### config.mk
export PLATFORM = asap7
export DESIGN_NAME = gpio_port_flat
export DESIGN_NICKNAME = d
export VERILOG_FILES = /design/src/rtl/gpio_port_if.sv /design/src/rtl/gpio_port.sv /design/src/flat_wrapper.sv
export SDC_FILE = /design/constraint.sdc
export NUM_CORES = 1
export LEC_CHECK = 0
export ABC_CLOCK_PERIOD_IN_PS = 740
export BUFFER_PORTS_ARGS = -buffer_cell BUFx2_ASAP7_75t_R
export CORE_ASPECT_RATIO = 1.2
export CORE_MARGIN = 1.5
export CORE_UTILIZATION = 25
export CORNER = WC
export CTS_CLUSTER_DIAMETER = 15
export DETAILED_ROUTE_END_ITERATION = 8
export GPL_ROUTABILITY_DRIVEN = 0
export HOLD_SLACK_MARGIN = 2.0
export MAX_ROUTING_LAYER = M5
export REMOVE_ABC_BUFFERS = 1
export SLEW_MARGIN = 20
export SYNTH_ARGS = -nofsm -noshare
export SYNTH_HDL_FRONTEND = slang
export SYNTH_SLANG_ARGS = --single-unit
### constraint.sdc
# times in ps, capacitances in fF
create_clock -name clk -period 740 [get_ports clk]
set_input_delay 111 -clock clk [delete_from_list [all_inputs] [get_ports clk]]
set_output_delay 111 -clock clk [all_outputs]
set_load 0.5 [all_outputs]
### src/rtl/gpio_port_if.sv
// Peripheral bus bundle for gpio_port: register select, write/read strobes and data.
interface gpio_port_if #(
  parameter int unsigned WIDTH = 8
);
  logic [2:0]       addr;
  logic [WIDTH-1:0] wdata;
  logic             we;
  logic             re;
  logic [WIDTH-1:0] rdata;

  modport master (output addr, output wdata, output we, output re, input rdata);
  modport slave  (input addr, input wdata, input we, input re, output rdata);
endinterface

### src/rtl/gpio_port.sv
// Parametrised GPIO: per-pin direction, synchronised inputs, sticky W1C edge interrupts
// and an atomic toggle register on the CPU peripheral bus.
module gpio_port #(
  parameter int unsigned WIDTH       = 8,
  parameter int unsigned SYNC_STAGES = 2
) (
  input  logic             clk,
  input  logic             rst_n,
  gpio_port_if.slave       bus,
  input  logic [WIDTH-1:0] gpio_i,
  output logic [WIDTH-1:0] gpio_o,
  output logic [WIDTH-1:0] gpio_oe,
  output logic             irq
);

  typedef enum logic [2:0] {
    REG_OUT     = 3'd0,
    REG_DIR     = 3'd1,
    REG_IN      = 3'd2,
    REG_RISE_EN = 3'd3,
    REG_FALL_EN = 3'd4,
    REG_STATUS  = 3'd5,
    REG_TOGGLE  = 3'd6,
    REG_RSVD    = 3'd7
  } reg_addr_e;

  localparam int unsigned ARM_COUNT = SYNC_STAGES + 1;
  localparam int unsigned ARM_W     = $clog2(ARM_COUNT + 1);

  logic [WIDTH-1:0] r_out;
  logic [WIDTH-1:0] r_dir;
  logic [WIDTH-1:0] r_rise_en;
  logic [WIDTH-1:0] r_fall_en;
  logic [WIDTH-1:0] r_status;
  logic [WIDTH-1:0] r_rdata;
  logic [WIDTH-1:0] r_prev;
  logic [WIDTH-1:0] r_sync [SYNC_STAGES];
  logic [ARM_W-1:0] r_arm_cnt;

  reg_addr_e        w_addr;
  logic [WIDTH-1:0] w_sync;
  logic             w_armed;
  logic [WIDTH-1:0] w_event;
  logic [WIDTH-1:0] w_w1c;
  logic [WIDTH-1:0] w_rd_mux;

  assign w_addr  = reg_addr_e'(bus.addr);
  assign w_sync  = r_sync[SYNC_STAGES-1];
  assign w_armed = (r_arm_cnt == ARM_W'(ARM_COUNT));

  // Events are ignored until the synchroniser and prev register hold real pin data,
  // so pins already high at reset release do not look like rising edges.
  always_comb begin
    w_event = '0;
    if (w_armed) begin
      w_event = (w_sync & ~r_prev & r_rise_en) | (~w_sync & r_prev & r_fall_en);
    end
  end

  always_comb begin
    w_w1c = '0;
    if (bus.we && (w_addr == REG_STATUS)) begin
      w_w1c = bus.wdata;
    end
  end

  always_comb begin
    w_rd_mux = '0;
    case (w_addr)
      REG_OUT:     w_rd_mux = r_out;
      REG_DIR:     w_rd_mux = r_dir;
      REG_IN:      w_rd_mux = w_sync;
      REG_RISE_EN: w_rd_mux = r_rise_en;
      REG_FALL_EN: w_rd_mux = r_fall_en;
      REG_STATUS:  w_rd_mux = r_status;
      default:     w_rd_mux = '0;
    endcase
  end

  always_ff @(posedge clk) begin
    if (!rst_n) begin
      for (int unsigned i = 0; i < SYNC_STAGES; i++) begin
        r_sync[i] <= '0;
      end
    end else begin
      r_sync[0] <= gpio_i;
      for (int unsigned i = 1; i < SYNC_STAGES; i++) begin
        r_sync[i] <= r_sync[i-1];
      end
    end
  end

  always_ff @(posedge clk) begin
    if (!rst_n) begin
      r_out     <= '0;
      r_dir     <= '0;
      r_rise_en <= '0;
      r_fall_en <= '0;
      r_status  <= '0;
      r_rdata   <= '0;
      r_prev    <= '0;
      r_arm_cnt <= '0;
    end else begin
      if (bus.we) begin
        case (w_addr)
          REG_OUT:     r_out     <= bus.wdata;
          REG_DIR:     r_dir     <= bus.wdata;
          REG_RISE_EN: r_rise_en <= bus.wdata;
          REG_FALL_EN: r_fall_en <= bus.wdata;
          REG_TOGGLE:  r_out     <= r_out ^ bus.wdata;
          default:     ;
        endcase
      end
      // New events are OR-ed in after the clear so a same-cycle set survives its W1C.
      r_status <= (r_status & ~w_w1c) | w_event;
      r_prev   <= w_sync;
      if (!w_armed) begin
        r_arm_cnt <= r_arm_cnt + ARM_W'(1);
      end
      if (bus.re) begin
        r_rdata <= w_rd_mux;
      end
    end
  end

  assign bus.rdata = r_rdata;
  assign gpio_o    = r_out;
  assign gpio_oe   = r_dir;
  assign irq       = |r_status;

endmodule

### src/flat_wrapper.sv
// flat-port wrapper written by rule: the top's interface ports become plain ports
module gpio_port_flat 
#(
  parameter int unsigned WIDTH       = 8,
  parameter int unsigned SYNC_STAGES = 2
)
  (clk, rst_n, gpio_i, gpio_o, gpio_oe, irq, bus_addr, bus_wdata, bus_we, bus_re, bus_rdata);
  gpio_port_if #(.WIDTH(WIDTH)) bus_i ();
  input  logic clk;
  input  logic rst_n;
  input  logic [WIDTH-1:0] gpio_i;
  output logic [WIDTH-1:0] gpio_o;
  output logic [WIDTH-1:0] gpio_oe;
  output logic irq;
  input wire logic [$bits(bus_i.addr)-1:0] bus_addr;
  input wire logic [$bits(bus_i.wdata)-1:0] bus_wdata;
  input wire logic [$bits(bus_i.we)-1:0] bus_we;
  input wire logic [$bits(bus_i.re)-1:0] bus_re;
  output wire logic [$bits(bus_i.rdata)-1:0] bus_rdata;
  assign bus_i.addr = bus_addr;
  assign bus_i.wdata = bus_wdata;
  assign bus_i.we = bus_we;
  assign bus_i.re = bus_re;
  assign bus_rdata = bus_i.rdata;
  gpio_port #(.WIDTH(WIDTH), .SYNC_STAGES(SYNC_STAGES)) u_core (.clk(clk), .rst_n(rst_n), .bus(bus_i), .gpio_i(gpio_i), .gpio_o(gpio_o), .gpio_oe(gpio_oe), .irq(irq));
endmodule
### asap7_excerpts/config.mk
# Some lines of asap7/config.mk
# A value set with ?= is a default, which the design's own settings replace.
export DONT_USE_CELLS          = *x1p*_ASAP7* *xp*_ASAP7*
export DONT_USE_CELLS          += SDF* ICG*
export MIN_ROUTING_LAYER       ?= M2
export MIN_CLK_ROUTING_LAYER   ?= M4
export MAX_ROUTING_LAYER       ?= M7
### asap7_excerpts/tech.lef
# Some lines of asap7/lef/asap7_tech_1x_201209.lef
LAYER M2
  TYPE ROUTING ;
  DIRECTION HORIZONTAL ;
  WIDTH 0.018 ;
  PITCH 0.045 0.036 ;
END M2
LAYER M3
  TYPE ROUTING ;
  DIRECTION VERTICAL ;
  PITCH 0.036 ;
  WIDTH 0.018 ;
END M3
LAYER M4
  TYPE ROUTING ;
  DIRECTION HORIZONTAL ;
  PITCH 0.048 ;
  WIDTH 0.024 ;
END M4
LAYER M5
  TYPE ROUTING ;
  DIRECTION VERTICAL ;
  PITCH 0.048 ;
  WIDTH 0.024 ;
END M5
LAYER M6
  TYPE ROUTING ;
  DIRECTION HORIZONTAL ;
  PITCH 0.064 ;
  WIDTH 0.032 ;
END M6
LAYER M7
  TYPE ROUTING ;
  DIRECTION VERTICAL ;
  PITCH 0.064 ;
  WIDTH 0.032 ;
  TYPE ROUTING ;
  DIRECTION VERTICAL ;
END M7
# Some lines of asap7/lef/asap7sc7p5t_28_R_1x_220121a.lef
SITE asap7sc7p5t
  CLASS CORE ;
  SIZE 0.054 BY 0.270 ;
END asap7sc7p5t
### asap7_excerpts/setRC.tcl
# Some lines of asap7/setRC.tcl
# Resistance in kohm and capacitance in fF, per um of wire. Final timing uses extracted values instead.
set_layer_rc -layer M2 -resistance 4.62311E-02 -capacitance 1.84542E-01
set_layer_rc -layer M3 -resistance 3.63251E-02 -capacitance 1.53955E-01
set_layer_rc -layer M4 -resistance 2.03083E-02 -capacitance 1.89434E-01
set_layer_rc -layer M5 -resistance 1.93005E-02 -capacitance 1.71593E-01
set_layer_rc -layer M6 -resistance 1.18619E-02 -capacitance 1.76146E-01
set_layer_rc -layer M7 -resistance 1.25311E-02 -capacitance 1.47030E-01
set_wire_rc -signal -resistance 3.23151E-02 -capacitance 1.73323E-01
set_wire_rc -clock -resistance 5.13971E-02 -capacitance 1.44549E-01
### asap7_excerpts/cells.lib
/* Excerpt of the cell library that the flow read, with its values unchanged. Cells: for some kinds
   of gate, the type with the most instances after synthesis of run 1. It also covers part of the
   worst setup path after synthesis of run 1. Some of that path's arcs have their delay table, in
   full. All files have the units and conditions of the first. Other cells, attributes and tables
   are omitted. */
/* asap7/lib/NLDM/asap7sc7p5t_INVBUF_RVT_SS_nldm_220122.lib.gz */
library (asap7sc7p5t_INVBUF_RVT_SS_nldm_211120) {
  delay_model : table_lookup;
  capacitive_load_unit (1,ff);
  leakage_power_unit : "1pW";
  time_unit : "1ps";
  voltage_unit : "1V";
  input_threshold_pct_fall : 50;
  input_threshold_pct_rise : 50;
  nom_temperature : 100;
  nom_voltage : 0.63;
  output_threshold_pct_fall : 50;
  output_threshold_pct_rise : 50;
  slew_lower_threshold_pct_fall : 10;
  slew_lower_threshold_pct_rise : 10;
  slew_upper_threshold_pct_fall : 90;
  slew_upper_threshold_pct_rise : 90;
  operating_conditions (PVT_0P63V_100C) {
    process : 1;
    temperature : 100;
    voltage : 0.63;
  }
  lu_table_template (delay_template_7x7_x1) {
    variable_1 : input_net_transition;
    variable_2 : total_output_net_capacitance;
  }
  cell (BUFx3_ASAP7_75t_R) {
    area : 0.08748;
    pin (Y) {
      direction : output;
      function : "A";
      timing () {
        related_pin : "A";
        timing_sense : positive_unate;
        timing_type : combinational;
        cell_rise (delay_template_7x7_x1) {
          index_1 ("5, 10, 20, 40, 80, 160, 320");
          index_2 ("1.44, 2.88, 5.76, 11.52, 23.04, 46.08, 92.16");
          values ( \
            "21.6123, 25.3873, 32.0785, 44.7256, 69.5331, 118.873, 217.384", \
            "23.3848, 27.1437, 33.8478, 46.5008, 71.3093, 120.657, 219.173", \
            "27.1431, 30.8771, 37.5719, 50.2205, 75.0318, 124.384, 222.905", \
            "33.8486, 37.6256, 44.2903, 56.9299, 81.7746, 131.14, 229.669", \
            "43.5504, 47.4832, 54.324, 67.0602, 91.8163, 141.166, 239.709", \
            "57.0291, 61.3566, 68.4197, 81.1013, 105.991, 155.123, 253.688", \
            "75.1665, 80.082, 87.7301, 100.672, 125.284, 174.562, 273.628" \
          );
        }
      }
    }
    pin (A) {
      direction : input;
      capacitance : 0.587707;
    }
  }
  cell (INVx1_ASAP7_75t_R) {
    area : 0.04374;
    leakage_power () {
      value : 707.158;
    }
    pin (Y) {
      direction : output;
      function : "!A";
    }
    pin (A) {
      direction : input;
      capacitance : 0.578766;
    }
  }
}
/* asap7/lib/NLDM/asap7sc7p5t_SEQ_RVT_SS_nldm_220123.lib */
library (asap7sc7p5t_SEQ_RVT_SS_nldm_220123) {
  cell (DFFHQNx1_ASAP7_75t_R) {
    area : 0.2916;
    leakage_power () {
      value : 3148.24;
    }
    pin (QN) {
      direction : output;
      function : "IQN";
    }
    pin (CLK) {
      direction : input;
      capacitance : 0.446638;
    }
    pin (D) {
      direction : input;
      capacitance : 0.524726;
    }
    ff (IQN,IQNN) {
      clocked_on : "CLK";
      next_state : "!D";
    }
  }
}
/* asap7/lib/NLDM/asap7sc7p5t_SIMPLE_RVT_SS_nldm_211120.lib.gz */
library (asap7sc7p5t_SIMPLE_RVT_SS_nldm_211120) {
  lu_table_template (delay_template_7x7_x1) {
    variable_1 : input_net_transition;
    variable_2 : total_output_net_capacitance;
  }
  cell (NAND2x1_ASAP7_75t_R) {
    area : 0.08748;
    leakage_power () {
      value : 1019.9;
    }
    pin (Y) {
      direction : output;
      function : "(!A) + (!B)";
      timing () {
        related_pin : "B";
        timing_sense : negative_unate;
        timing_type : combinational;
        cell_rise (delay_template_7x7_x1) {
          index_1 ("5, 10, 20, 40, 80, 160, 320");
          index_2 ("0.72, 1.44, 2.88, 5.76, 11.52, 23.04, 46.08");
          values ( \
            "12.3744, 17.2705, 26.6898, 45.2205, 82.0822, 155.694, 302.851", \
            "13.9611, 18.9133, 28.3629, 46.9443, 83.8282, 157.491, 304.64", \
            "17.548, 22.3197, 31.8669, 50.5575, 87.4359, 161.049, 308.168", \
            "23.1055, 29.3877, 39.2225, 57.8283, 94.6082, 168.332, 315.63", \
            "30.7731, 39.3122, 52.6255, 72.7843, 109.539, 182.741, 330.503", \
            "41.2719, 53.0757, 71.5333, 99.1841, 140.36, 213.306, 360.3", \
            "56.4957, 71.9807, 96.7436, 134.789, 192.036, 275.345, 422.132" \
          );
        }
      }
    }
    pin (A) {
      direction : input;
      capacitance : 0.924899;
    }
    pin (B) {
      direction : input;
      capacitance : 0.924444;
    }
  }
  cell (OR4x1_ASAP7_75t_R) {
    area : 0.10206;
    pin (Y) {
      direction : output;
      function : "(A) + (B) + (C) + (D)";
      timing () {
        related_pin : "C";
        timing_sense : positive_unate;
        timing_type : combinational;
        cell_fall (delay_template_7x7_x1) {
          index_1 ("5, 10, 20, 40, 80, 160, 320");
          index_2 ("0.72, 1.44, 2.88, 5.76, 11.52, 23.04, 46.08");
          values ( \
            "55.8305, 62.1563, 72.2673, 88.9718, 118.536, 174.891, 286.385", \
            "56.8317, 63.1459, 73.2411, 89.9646, 119.531, 175.885, 287.384", \
            "58.7006, 65.0076, 75.1061, 91.827, 121.428, 177.756, 289.253", \
            "62.1578, 68.4598, 78.5703, 95.2756, 124.853, 181.19, 292.716", \
            "68.5641, 74.97, 85.1382, 101.969, 131.607, 187.915, 299.43", \
            "77.4539, 84.1589, 94.863, 112.248, 142.525, 199.155, 310.546", \
            "92.0786, 99.2649, 110.555, 128.498, 159.276, 216.44, 328.729" \
          );
        }
      }
    }
    pin (A) {
      direction : input;
      capacitance : 0.553988;
    }
    pin (B) {
      direction : input;
      capacitance : 0.50988;
    }
    pin (C) {
      direction : input;
      capacitance : 0.505853;
    }
    pin (D) {
      direction : input;
      capacitance : 0.524946;
    }
  }
}
**Cells and area after synthesis of run 1, for the excerpt's cell types**

Cells by type:

| cell | count | area (um^2) |
|---|---|---|
| DFFHQNx1 | 74 | 21.578 |
| INVx1 | 49 | 2.143 |
| NAND2x1 | 41 | 3.587 |
| BUFx3 | 26 | 2.274 |
| OR4x1 | 1 | 0.102 |
| types not in the excerpt (27) | 204 | 22.074 |
| total | 395 | 51.759 |

**Cell delays on the worst setup path before layout of run 1**

OpenSTA, ideal clock, no wires.

- Kind: input -> register
- Input arrival: 111.0 ps

Arcs:

| cell | timing arc | edges | input transition (ps) | fanout | load (fF) | arc delay (ps) | arrival at the output (ps) |
|---|---|---|---|---|---|---|---|
| BUFx4f | A->Y | fall->fall | 0.0 | 10 | 7.16 | 30.9 | 141.9 |
| OR4x1 | C->Y | fall->fall | 25.0 | 1 | 0.59 | 58.4 | 200.3 |
| BUFx3 | A->Y | fall->fall | 21.0 | 7 | 6.13 | 40.1 | 240.4 |
| BUFx3 | A->Y | fall->fall | 27.6 | 10 | 5.70 | 41.7 | 282.1 |
| NAND2x1 | B->Y | fall->rise | 26.4 | 1 | 0.36 | 16.7 | 298.8 |
| OA211x2 | B->Y | rise->rise | 25.5 | 1 | 0.59 | 40.5 | 339.3 |
| BUFx3 | A->Y | rise->rise | 16.7 | 1 | 0.52 | 23.5 | 362.8 |

- Arrival time: 362.8 ps
- Required time: 712.7 ps
- Setup slack: 349.9 ps

==> results of run 1 <==
[cell usage in the layout, fill, tap and decap left out, drive strengths merged, types with 6 or more instances in the layout]
cell	n
DFFHQN	74
BUF	66
INV	52
NAND2	41
OA211	33
OA21	30
AND2	22
AO21	19
OR3	16
NOR2	13
AOI21	9
AOI211	8
AO221	6
[worst register-to-register path: stages (launching register included)]
cell and delay, ps:
DFFHQNx1 102, NOR2x1 28, AO21x1 39, AO222x2 61, OA21x2 38
[cell type report]
class | instances | area share
multi-input combinational | 224 | 0.414
timing repair buffer | 51 | 0.0702
inverter | 51 | 0.0410
clock buffer | 15 | 0.0274
tap | 114 | 0.0595
sequential | 74 | 0.386
clock inverter | 1 | 0.00131
[metrics by stage]
stage / std cells / setup WS, ps / instance area [sq um] / power, mW / hold WS, ps
final: 530 / 271 / 55.9 / 0.180 / 44.0
after global routing: 530 / 252 / 55.9 / 0.186 / 35.9
after CTS: 528 / 263 / 55.5 / 0.181 / 39.6
after detailed placement: 512 / 229 / 53.9 / 0.125 / 72.3
after global placement: 512 / 235 / 53.9 / 0.125 / 72.6
after floorplan: 349 / 376 / 47.0 / 0.116 / 71.7
[worst paths after layout]
kind	slack (ps)	to	startpoint
max	271	irq	u_core.r_status[7]
min	44	u_core.r_sync[0][5]	gpio_i[5]
max reg2reg	470	u_core.bus.rdata[6]	u_core.gpio_o[6]
min reg2reg	68	u_core.r_sync[0][15]	u_core.r_sync[0][7]
[power by group through the flow]
stage	combinational, mW	sequential, mW	clock (mW)
2_1_floorplan	0.0133	0.103	0
3_3_place_gp	0.0215	0.103	0
3_5_place_dp	0.0217	0.103	0
4_1_cts	0.0218	0.0995	0.0597
5_1_grt	0.0233	0.0996	0.0629
6_report	0.0219	0.0995	0.0589
[state kept, by name (all words and copies together) (netlist names)]
register	flops
u_core.r_sync	16
u_core.bus.rdata	8
u_core.gpio_o	8
u_core.gpio_oe	8
u_core.r_fall_en	8
u_core.r_prev	8
u_core.r_rise_en	8
u_core.r_status	8
u_core.r_arm_cnt	2
[logic make-up (layout without fill, tap and decap cells)]
kind of cell / count (synthesis) / in the layout / synth area share
and+or+nand+nor: 106 / 106 / 0.184
AOI/OAI and AO/OA: 118 / 118 / 0.263
DFF: 74 / 74 / 0.417
buffers and inverters: 97 / 118 / 0.136
[per-layer routing]
layer	up-vias	global-route usage	wire, um
M7	-	-	0
M6	0	-	0
M5	0	0.0233	59
M4	41	0.0148	81
M3	167	0.0898	547
M2	1869	0.108	478
M1	1350	-	-
==> results by group, run 1 <==
Synthesis
  – Top-count cell post-synth: DFFHQNx1
  – Synth Cell Area: 51.8 sq um
  – Synth top area share: 0.417
  – Ys async rst share: 0
  – #FFs+latches synth: 74
  – Area leader, netlist: DFFHQNx1
  – Synth cell types: 32
  – Mapped Cells: 395
  – Mapped Avg Cell Area: approximately 0.13 sq um
  – Sequential area share after synthesis: 0.417
  – Dominant synthesized flop cell: DFFHQNx1
  – Synth area leaders: DFFHQNx1 (42%), OA211x2 (7.4%), NAND2x1 (6.9%), OA21x2 (5.9%), BUFx3 (4.4%)
  – Synth cell count leaders: DFFHQNx1 (74), INVx1 (49), NAND2x1 (41), OA211x2 (33), OA21x2 (30)
  – YS warnings: 1

Status
  – Status: finished, final reports clean

Cells and area
  – Share of post-route cells with drive strength above 1: 0.406
  – Seq. cell area: between 20 and 25 sq um
  – Synth-to-layout area growth: 7.92%
  – Diode count: 0
  – Multi-input gate area: ~23 sq um
  – Filler instances: 932
  – Nets: 434
  – Post-Route Utilization: 0.277

Setup path
  – Critical Path Max Stage Delay: 98 ps
  – Worst R2R Path Depth: 4
  – Crit start category: flip-flop
  – Crit path DAT: 358 ps
  – WP buf/inv: 2
  – Req. time, crit path: between 600 and 700 ps
  – CP top delay family: simple AND/OR/NAND/NOR gates
  – Critical path type: reg2out
  – Levels on crit path: 4
  – Critical Path Fanout Max: 3
  – Setup crit end kind: output pin
  – Cell Chain, Critical Path: AND4x1 -> AND5x1 -> INVx1 -> BUFx2
  – Crit-path slowest cell: DFFHQNx1

Detailed routing
  – Iter 0 DRT Violations: about 100
  – Vias per inst: 6.47
  – DRC Markers: 0
  – Antenna Nets Post-Route: 0
  – Final wirelength: 1170 um
  – DR WL/cell: about 2.2 um
  – Via Count: roughly 3400
  – TritonRoute pass-1 iters: 3

Power and ir drop
  – Sequential Power Share: 0.552
  – Maximum vdd drop: 787 uV
  – Sw Share: 0.251
  – Clock network power share: 0.327
  – Leak: 684 nW
  – Logic pwr share: 0.121
  – Power Density: 3230 nW/um^2
  – Internal Power: 0.134 mW
  – Net Sw Power: 0.0452 mW

Global routing
  – Global-route wire length before repair: 1780 um
  – Largest net degree at the start of global routing: between 50 and 60
  – All-layer global routing usage: 0.0625
  – Grt ovf: 0
  – Vias in the first global route: 3190

Floorplan
  – FP Rows: 57
  – IO Count: 48
  – Die Wd: ~16 um
  – Die Height: 18.8 um
  – Area of the core: between 200 and 250 sq um
  – DIE AREA: 303 sq um
  – Initial cell density of the core: 0.256

Timing
  – Fmax: 2.13 GHz
  – Final setup viols: 0
  – Fin crit period: 469 ps
  – TNS Setup: 0 ps
  – Max_slew headroom: 0.265
  – Slew Limit Fails: 0
  – Final Hold Fails: 0
  – Final clock skew: 6.70 ps
  – RSZ-0062 raised after global routing: false
  – Final period utilization: 0.633
  – Slew @ Worst Pin: 235 ps

CTS
  – Clock transition at path regs: 37 ps
  – H-Tree Depth: 3
  – CTS Hold Bufs: 0
  – CTS buffer count: 9
  – Post-cts resize count: 0
  – Clk Latency, worst-skew pair: 94 ps
  – CTS tree: done
  – Root Buffer: BUFx4
  – # clock sinks: 74
  – Post-CTS Setup Bufs: 0
  – Clock buffer depth: 2

Flow run
  – MaxCap Viol Count: 0

Hold path
  – Hold path depth: 2
  – Hold Path Class: in2reg

Placed design
  – I/O Buffers: 47
  – Detailed Place HPWL: 825 um
Power figures use the tool's default switching activity.
==> run 2, diff against run 1 <==
ABC_CLOCK_PERIOD_IN_PS = 470   (was 740)
clock period = 470 ps   (was 740 ps; I/O delays follow)
==> run 2 against run 1 <==
Against the previous run: die area stayed put; hold slack got worse by 17 ps; non-clock buffer count rose by 10; critical path depth stayed put; critical endpoint unchanged; largest cell class unchanged.
==> results by group, run 2 (synthesis results as in run 1) <==
Floorplan
  – DIE AREA: 303 sq um (unchanged)
  – Die Wd: 16.1 um (unchanged)
  – Area of the core: 202 sq um (unchanged)
  – Initial cell density of the core: 0.256 (unchanged)
  – Die Height: 18.8 um (unchanged)
  – FP Rows: 57 (unchanged)
  – IO Count: 48 (unchanged)

Cells and area
  – Commonest non-fill, non-tap cell in the layout: DFFHQNx1 (unchanged)
  – Diode count: 0 (unchanged)
  – Nets: 444 (was 434)
  – Biggest register: u_core.r_sync (unchanged)
  – Max reg flops: 16 (unchanged)
  – Synth-to-layout area growth: 9.44% (was 7.92%)
  – Finished Layout Cells: 540 (was 530)
  – Post-Route Utilization: 0.280 (was 0.277)
  – Filler instances: 946 (was 932)
  – Share of post-route cells with drive strength above 1: 0.420 (was 0.406)
  – Most frequent cells in the layout: DFFHQNx1 (74), BUFx2 (62), INVx1 (49) (was DFFHQNx1 (74), BUFx2 (51), INVx1 (49))

Setup path
  – Worst reg2reg setup slack: 191 ps (was 470 ps)
  – Critical path type: reg2out (unchanged)
  – Crit start category: flip-flop (unchanged)
  – Setup crit end kind: output pin (unchanged)
  – Cell Chain, Critical Path: AND4x1 -> AND5x1 -> INVx1 -> BUFx2 (unchanged)
  – Levels on crit path: 4 (unchanged)
  – Crit-path slowest cell: DFFHQNx1 (unchanged)
  – Worst R2R Path Depth: 4 (unchanged)
  – Crit path DAT: 355 ps (was 358 ps)
  – WP buf/inv: 2 (unchanged)
  – Critical Path Max Stage Delay: 95 ps (was 98 ps)
  – R2r startpoint: u_core.gpio_o[6] (unchanged)
  – Critical Path Fanout Max: 3 (unchanged)
  – Crit Reg-Reg Endpoint: u_core.bus.rdata[6] (unchanged)
  – Req. time, crit path: 400 ps (was 629 ps)
  – CP top delay family: simple AND/OR/NAND/NOR gates (unchanged)

Placed design
  – Detailed Place HPWL: 827 um (was 825 um)
  – I/O Buffers: 47 (unchanged)
  – Placed Instances: 516 (was 512)

Timing
  – Final clock skew: 6.29 ps (was 6.70 ps)
  – Final setup viols: 0 (unchanged)
  – RSZ-0062 raised after global routing: false (unchanged)
  – Final Hold Fails: 0 (unchanged)
  – Fin crit period: 426 ps
  – Max_slew headroom: 0.458 (was 0.265)
  – Slew @ Worst Pin: 174 ps (was 235 ps)
  – Final period utilization: 0.905
  – Slew Limit Fails: 0 (unchanged)
  – TNS Setup: 0 ps (unchanged)
  – Fmax: 2.35 GHz

Global routing
  – Largest net degree at the start of global routing: 58 (was 52)
  – All-layer global routing usage: 0.0622 (was 0.0625)
  – Vias in the first global route: 3328 (was 3190)
  – Global-route wire length before repair: 1770 um (was 1780 um)
  – Grt ovf: 0 (unchanged)

Power and ir drop
  – Maximum vdd drop: 1300 uV (was 787 uV)
  – Power Density: 5180 nW/um^2 (was 3230 nW/um^2)
  – Leak: 696 nW (was 684 nW)

Detailed routing
  – Vias per inst: 6.50 (was 6.47)
  – Antenna Nets Post-Route: 0 (unchanged)
  – Iter 0 DRT Violations: 51 (was 99)
  – M4 wire len: 86 um (was 81 um)
  – Routed length on M2: 470 um (was 478 um)
  – Final wirelength: 1150 um (was 1170 um)
  – TritonRoute pass-1 iters: 4 (was 3)
  – Via Count: 3511 (was 3427)
  – DRC Markers: 0 (unchanged)
  – Wire length on M3: 546 um (was 547 um)
  – DR WL/cell: 2.13 um (was 2.20 um)

CTS
  – H-Tree Depth: 3 (unchanged)
  – CTS buffer count: 9 (unchanged)
  – Clock buffer depth: 2 (unchanged)
  – # clock sinks: 74 (unchanged)
  – CTS tree: done (unchanged)
  – Clk Latency, worst-skew pair: 94 ps (about the same)
  – Post-CTS Setup Bufs: 0 (unchanged)
  – Clock transition at path regs: 36 ps (was 37 ps)
  – Root Buffer: BUFx4 (unchanged)

Hold path
  – Hold path depth: 3 (was 2)
  – Hold path start: bus_wdata[5] (was gpio_i[5])
  – Worst hold endpoint: u_core.r_status[5] (was u_core.r_sync[0][5])
  – Hold Path Class: in2reg (unchanged)

Flow run
  – MaxCap Viol Count: 0 (unchanged)

Status
  – Status: finished, final reports clean (unchanged)
## run 2: changes by cell type in the layout (fill, tap and decap cells not counted)
cell,delta
BUFx4f,-1
BUFx10,+1
BUFx6f,-1
BUFx5,+1
BUFx2,+11
INVx3,-1
## run 2: repair_timing
action | 4_1_cts | 5_1_grt
gates resized for setup | 0 | 0
endpoints found under the hold margin | 8 | 0
hold buffers | 8 | 0
## run 2: per-stage QoR
| step | setup slack, ps | hold WS (ps) | total power [mW] | cell area (sq um) |
|---|---|---|---|---|
| after floorplan | 146 | 71.7 | 0.182 | 47.0 |
| after global placement | 73.0 | 72.3 | 0.196 | 54.2 |
| after detailed placement | 67.8 | 72.1 | 0.196 | 54.2 |
| after CTS | 34.8 | 26.0 | 0.295 | 56.6 |
| after global routing | 23.0 | 20.9 | 0.302 | 56.6 |
| final | 44.5 | 27.3 | 0.294 | 56.6 |
## run 2: layer usage
metal,share of wire,vias to the layer above,global-route usage
M5,0.039,0,0.0203
M7,0,-,-
M6,0,0,-
M3,0.48,175,0.0923
M2,0.41,1929,0.104
M4,0.075,37,0.0173
M1,-,1370,-
## run 2: area by class of cell
class	instances	area, sq um	area share
Clock buffer	16	1.82	0.0322
Inverter	51	2.29	0.0404
Multi-Input combinational cell	224	23.1	0.408
Sequential cell	74	21.6	0.381
Tap cell	114	3.32	0.0587
Timing Repair Buffer	61	4.49	0.0793
## run 2: power by group
| group | internal, mW | switching, mW |
|---|---|---|
| Clock | 0.0530 | 0.0493 |
| Combinational | 0.0166 | 0.0175 |
| Sequential | 0.152 | 0.00387 |
## run 2: how the worst max path moves through the flow
stage / from / to / slack, ps
after floorplan: bus_addr[1] / u_core.gpio_o[6] / 146
after global placement: bus_addr[2] / u_core.gpio_o[1] / 73
after detailed placement: bus_addr[2] / u_core.gpio_o[1] / 68
after CTS: u_core.r_status[6] / irq / 35
after global routing: u_core.r_status[4] / irq / 23
final: u_core.r_status[5] / irq / 44
## run 2: tightest hold or removal path: cells and delay by family
family / cells / cell delay, ps
buffers and inverters: 1 / 29
AO/OA/AOI/OAI: 2 / 45
==> run 3, diff against run 2 <==
RECOVER_POWER = 100   (was default)
==> run 3 against run 2 <==
Against the previous run: clock power barely moved; critical path depth unchanged; hold slack improved by 0.23 ps; clock skew shrank 0.16 ps; design area is 0.28% lower; largest power group unchanged.
==> results by group, run 3 (synthesis results as in run 1) <==
Cells and area
  – Max reg flops: 16 (unchanged)
  – Biggest register: u_core.r_sync (unchanged)
  – Diode count: 0 (unchanged)
  – Seq. cell area: 21.6 sq um (unchanged)
  – Filler instances: 952 (was 946)
  – Commonest non-fill, non-tap cell in the layout: DFFHQNx1 (unchanged)
  – Share of post-route cells with drive strength above 1: 0.406 (was 0.420)
  – Most frequent cells in the layout: DFFHQNx1 (74), BUFx2 (63), INVx1 (51) (was DFFHQNx1 (74), BUFx2 (62), INVx1 (49))
  – Design area: 56.5 sq um (was 56.6 sq um)
  – Synth-to-layout area growth: 9.13% (was 9.44%)
  – Multi-input gate area: 23.1 sq um (about the same)
  – Nets: 444 (unchanged)

Timing
  – Max_slew headroom: 0.0852 (was 0.458)
  – Final Hold Fails: 0 (unchanged)
  – Slew Limit Fails: 0 (unchanged)
  – Final clock skew: 6.13 ps (was 6.29 ps)
  – Final setup viols: 0 (unchanged)
  – Slew @ Worst Pin: 293 ps (was 174 ps)
  – Fin crit period: 425 ps (was 426 ps)
  – TNS Setup: 0 ps (unchanged)
  – Final period utilization: 0.905 (about the same)
  – Fmax: 2.35 GHz (about the same)
  – RSZ-0062 raised after global routing: false (unchanged)

Global routing
  – All-layer global routing usage: 0.0622 (unchanged)
  – Vias in the first global route: 3328 (unchanged)
  – Global-route wire length before repair: 1770 um (unchanged)
  – Grt ovf: 0 (unchanged)
  – Largest net degree at the start of global routing: 58 (unchanged)

Detailed routing
  – Wire length on M3: 546 um (unchanged)
  – TritonRoute pass-1 iters: 4 (unchanged)
  – Vias per inst: 6.46 (was 6.50)
  – Antenna Nets Post-Route: 0 (unchanged)
  – Final wirelength: 1150 um (about the same)
  – Routed length on M2: 477 um (was 470 um)
  – DR WL/cell: 2.13 um (about the same)
  – Via Count: 3487 (was 3511)
  – M4 wire len: 81 um (was 86 um)
  – DRC Markers: 0 (unchanged)
  – Iter 0 DRT Violations: 51 (unchanged)

CTS
  – Clock transition at path regs: 36 ps (about the same)
  – Root Buffer: BUFx4 (unchanged)
  – Clk Latency, worst-skew pair: 94 ps (about the same)
  – H-Tree Depth: 3 (unchanged)
  – Clock buffer depth: 2 (unchanged)
  – CTS buffer count: 9 (unchanged)
  – Post-cts resize count: 0 (unchanged)
  – # clock sinks: 74 (unchanged)
  – CTS tree: done (unchanged)

Power and ir drop
  – Maximum vdd drop: 1300 uV (about the same)
  – Sequential Power Share: 0.534 (was 0.533)
  – Internal Power: 0.222 mW (about the same)
  – Power Density: 5190 nW/um^2 (was 5180 nW/um^2)
  – Leak: 691 nW (was 696 nW)
  – Net Sw Power: 0.0705 mW (was 0.0707 mW)
  – Logic pwr share: 0.118 (about the same)
  – Clock network power share: 0.348 (was 0.349)
  – Sw Share: 0.240 (was 0.241)

Setup path
  – WP buf/inv: 2 (unchanged)
  – CP top delay family: simple AND/OR/NAND/NOR gates (unchanged)
  – Req. time, crit path: 400 ps (about the same)
  – Critical path type: reg2out (unchanged)
  – Critical Path Max Stage Delay: 95 ps (about the same)
  – Crit path DAT: 355 ps (about the same)
  – Critical Path Fanout Max: 3 (unchanged)
  – Worst reg2reg setup slack: 193 ps (was 191 ps)
  – Crit Reg-Reg Endpoint: u_core.bus.rdata[6] (unchanged)
  – R2r startpoint: u_core.gpio_o[6] (unchanged)
  – Crit start category: flip-flop (unchanged)
  – Setup crit end kind: output pin (unchanged)
  – Worst R2R Path Depth: 4 (unchanged)
  – Cell Chain, Critical Path: AND4x1 -> AND5x1 -> INVx1 -> BUFx2 (unchanged)
  – Crit-path slowest cell: DFFHQNx1 (unchanged)

Floorplan
  – Die Wd: 16.1 um (unchanged)
  – FP Rows: 57 (unchanged)
  – Die Height: 18.8 um (unchanged)
  – Area of the core: 202 sq um (unchanged)
  – DIE AREA: 303 sq um (unchanged)
  – IO Count: 48 (unchanged)
  – Initial cell density of the core: 0.256 (unchanged)

Hold path
  – Hold path start: bus_wdata[5] (unchanged)
  – Hold Path Class: in2reg (unchanged)
  – Worst hold endpoint: u_core.r_status[5] (unchanged)
  – Hold path depth: 3 (unchanged)

Placed design
  – I/O Buffers: 47 (unchanged)
  – Placed cell area: 54.2 sq um (unchanged)
  – Detailed Place HPWL: 827 um (unchanged)

Flow run
  – MaxCap Viol Count: 0 (unchanged)

Status
  – Status: finished, final reports clean (unchanged)
## run 3: cell count changes in the layout (fill, tap and decap cells not counted)
cell	previous run	this run
AND4x2	2	0
OR4x1	1	3
BUFx2	62	63
OR4x2	2	0
INVx1	49	51
AND4x1	1	3
INVx2	1	0
INVx4	1	0
BUFx5	1	0
## run 3: final cells by class
cell class | instances | area share
multi-input cells | 224 | 0.409
inverters | 51 | 0.0395
repair buffers | 61 | 0.0787
well taps | 114 | 0.0589
flip-flops and latches | 74 | 0.382
clock buffers | 16 | 0.0323
## run 3: worst max-delay path by stage
stage | cells after the start | slack (ps) | startpoint | to
global placement | 5 | 73 | bus_addr[2] | u_core.gpio_o[1]
global route | 4 | 23 | u_core.r_status[4] | irq
floorplan | 4 | 146 | bus_addr[1] | u_core.gpio_o[6]
detailed placement | 5 | 68 | bus_addr[2] | u_core.gpio_o[1]
finish | 4 | 45 | u_core.r_status[5] | irq
CTS | 4 | 35 | u_core.r_status[6] | irq
## run 3: per-layer routing
| layer | up-vias | part of all wire | track usage |
|---|---|---|---|
| M7 | - | 0 | - |
| M6 | 0 | 0 | - |
| M5 | 0 | 0.039 | 0.0203 |
| M4 | 37 | 0.070 | 0.0173 |
| M3 | 165 | 0.48 | 0.0923 |
| M2 | 1915 | 0.42 | 0.104 |
| M1 | 1370 | - | - |
## run 3: metrics by stage
step                      cells  power (mW)  hold slack [ps]  setup slack, ps  utilization
after floorplan             349       0.182             71.7              146            -
after global placement      516       0.196             72.3             73.0        0.269
after detailed placement    516       0.196             72.1             67.8        0.269
after CTS                   540       0.295             26.0             34.8        0.280
after global routing        540       0.302             20.9             23.0        0.280
final                       540       0.293             27.6             44.5        0.280
## run 3: power groups by stage
stage / registers, mW / clock network, mW / logic [mW]
after global routing: 0.157 / 0.109 / 0.0369
after floorplan: 0.162 / 0 / 0.0207
final: 0.157 / 0.102 / 0.0347
after global placement: 0.162 / 0 / 0.0339
after detailed placement: 0.162 / 0 / 0.0341
after CTS: 0.157 / 0.104 / 0.0351
## run 3: tightest hold or removal path, stage by stage
cell     delay [ps]
BUFx2            29
AO21x1           32
AOI21x1          13
## run 3: timing repair
item | CTS | global route
endpoints found under the hold margin | 8 | 0
hold buffers | 8 | 0
setup buffers | 0 | 0
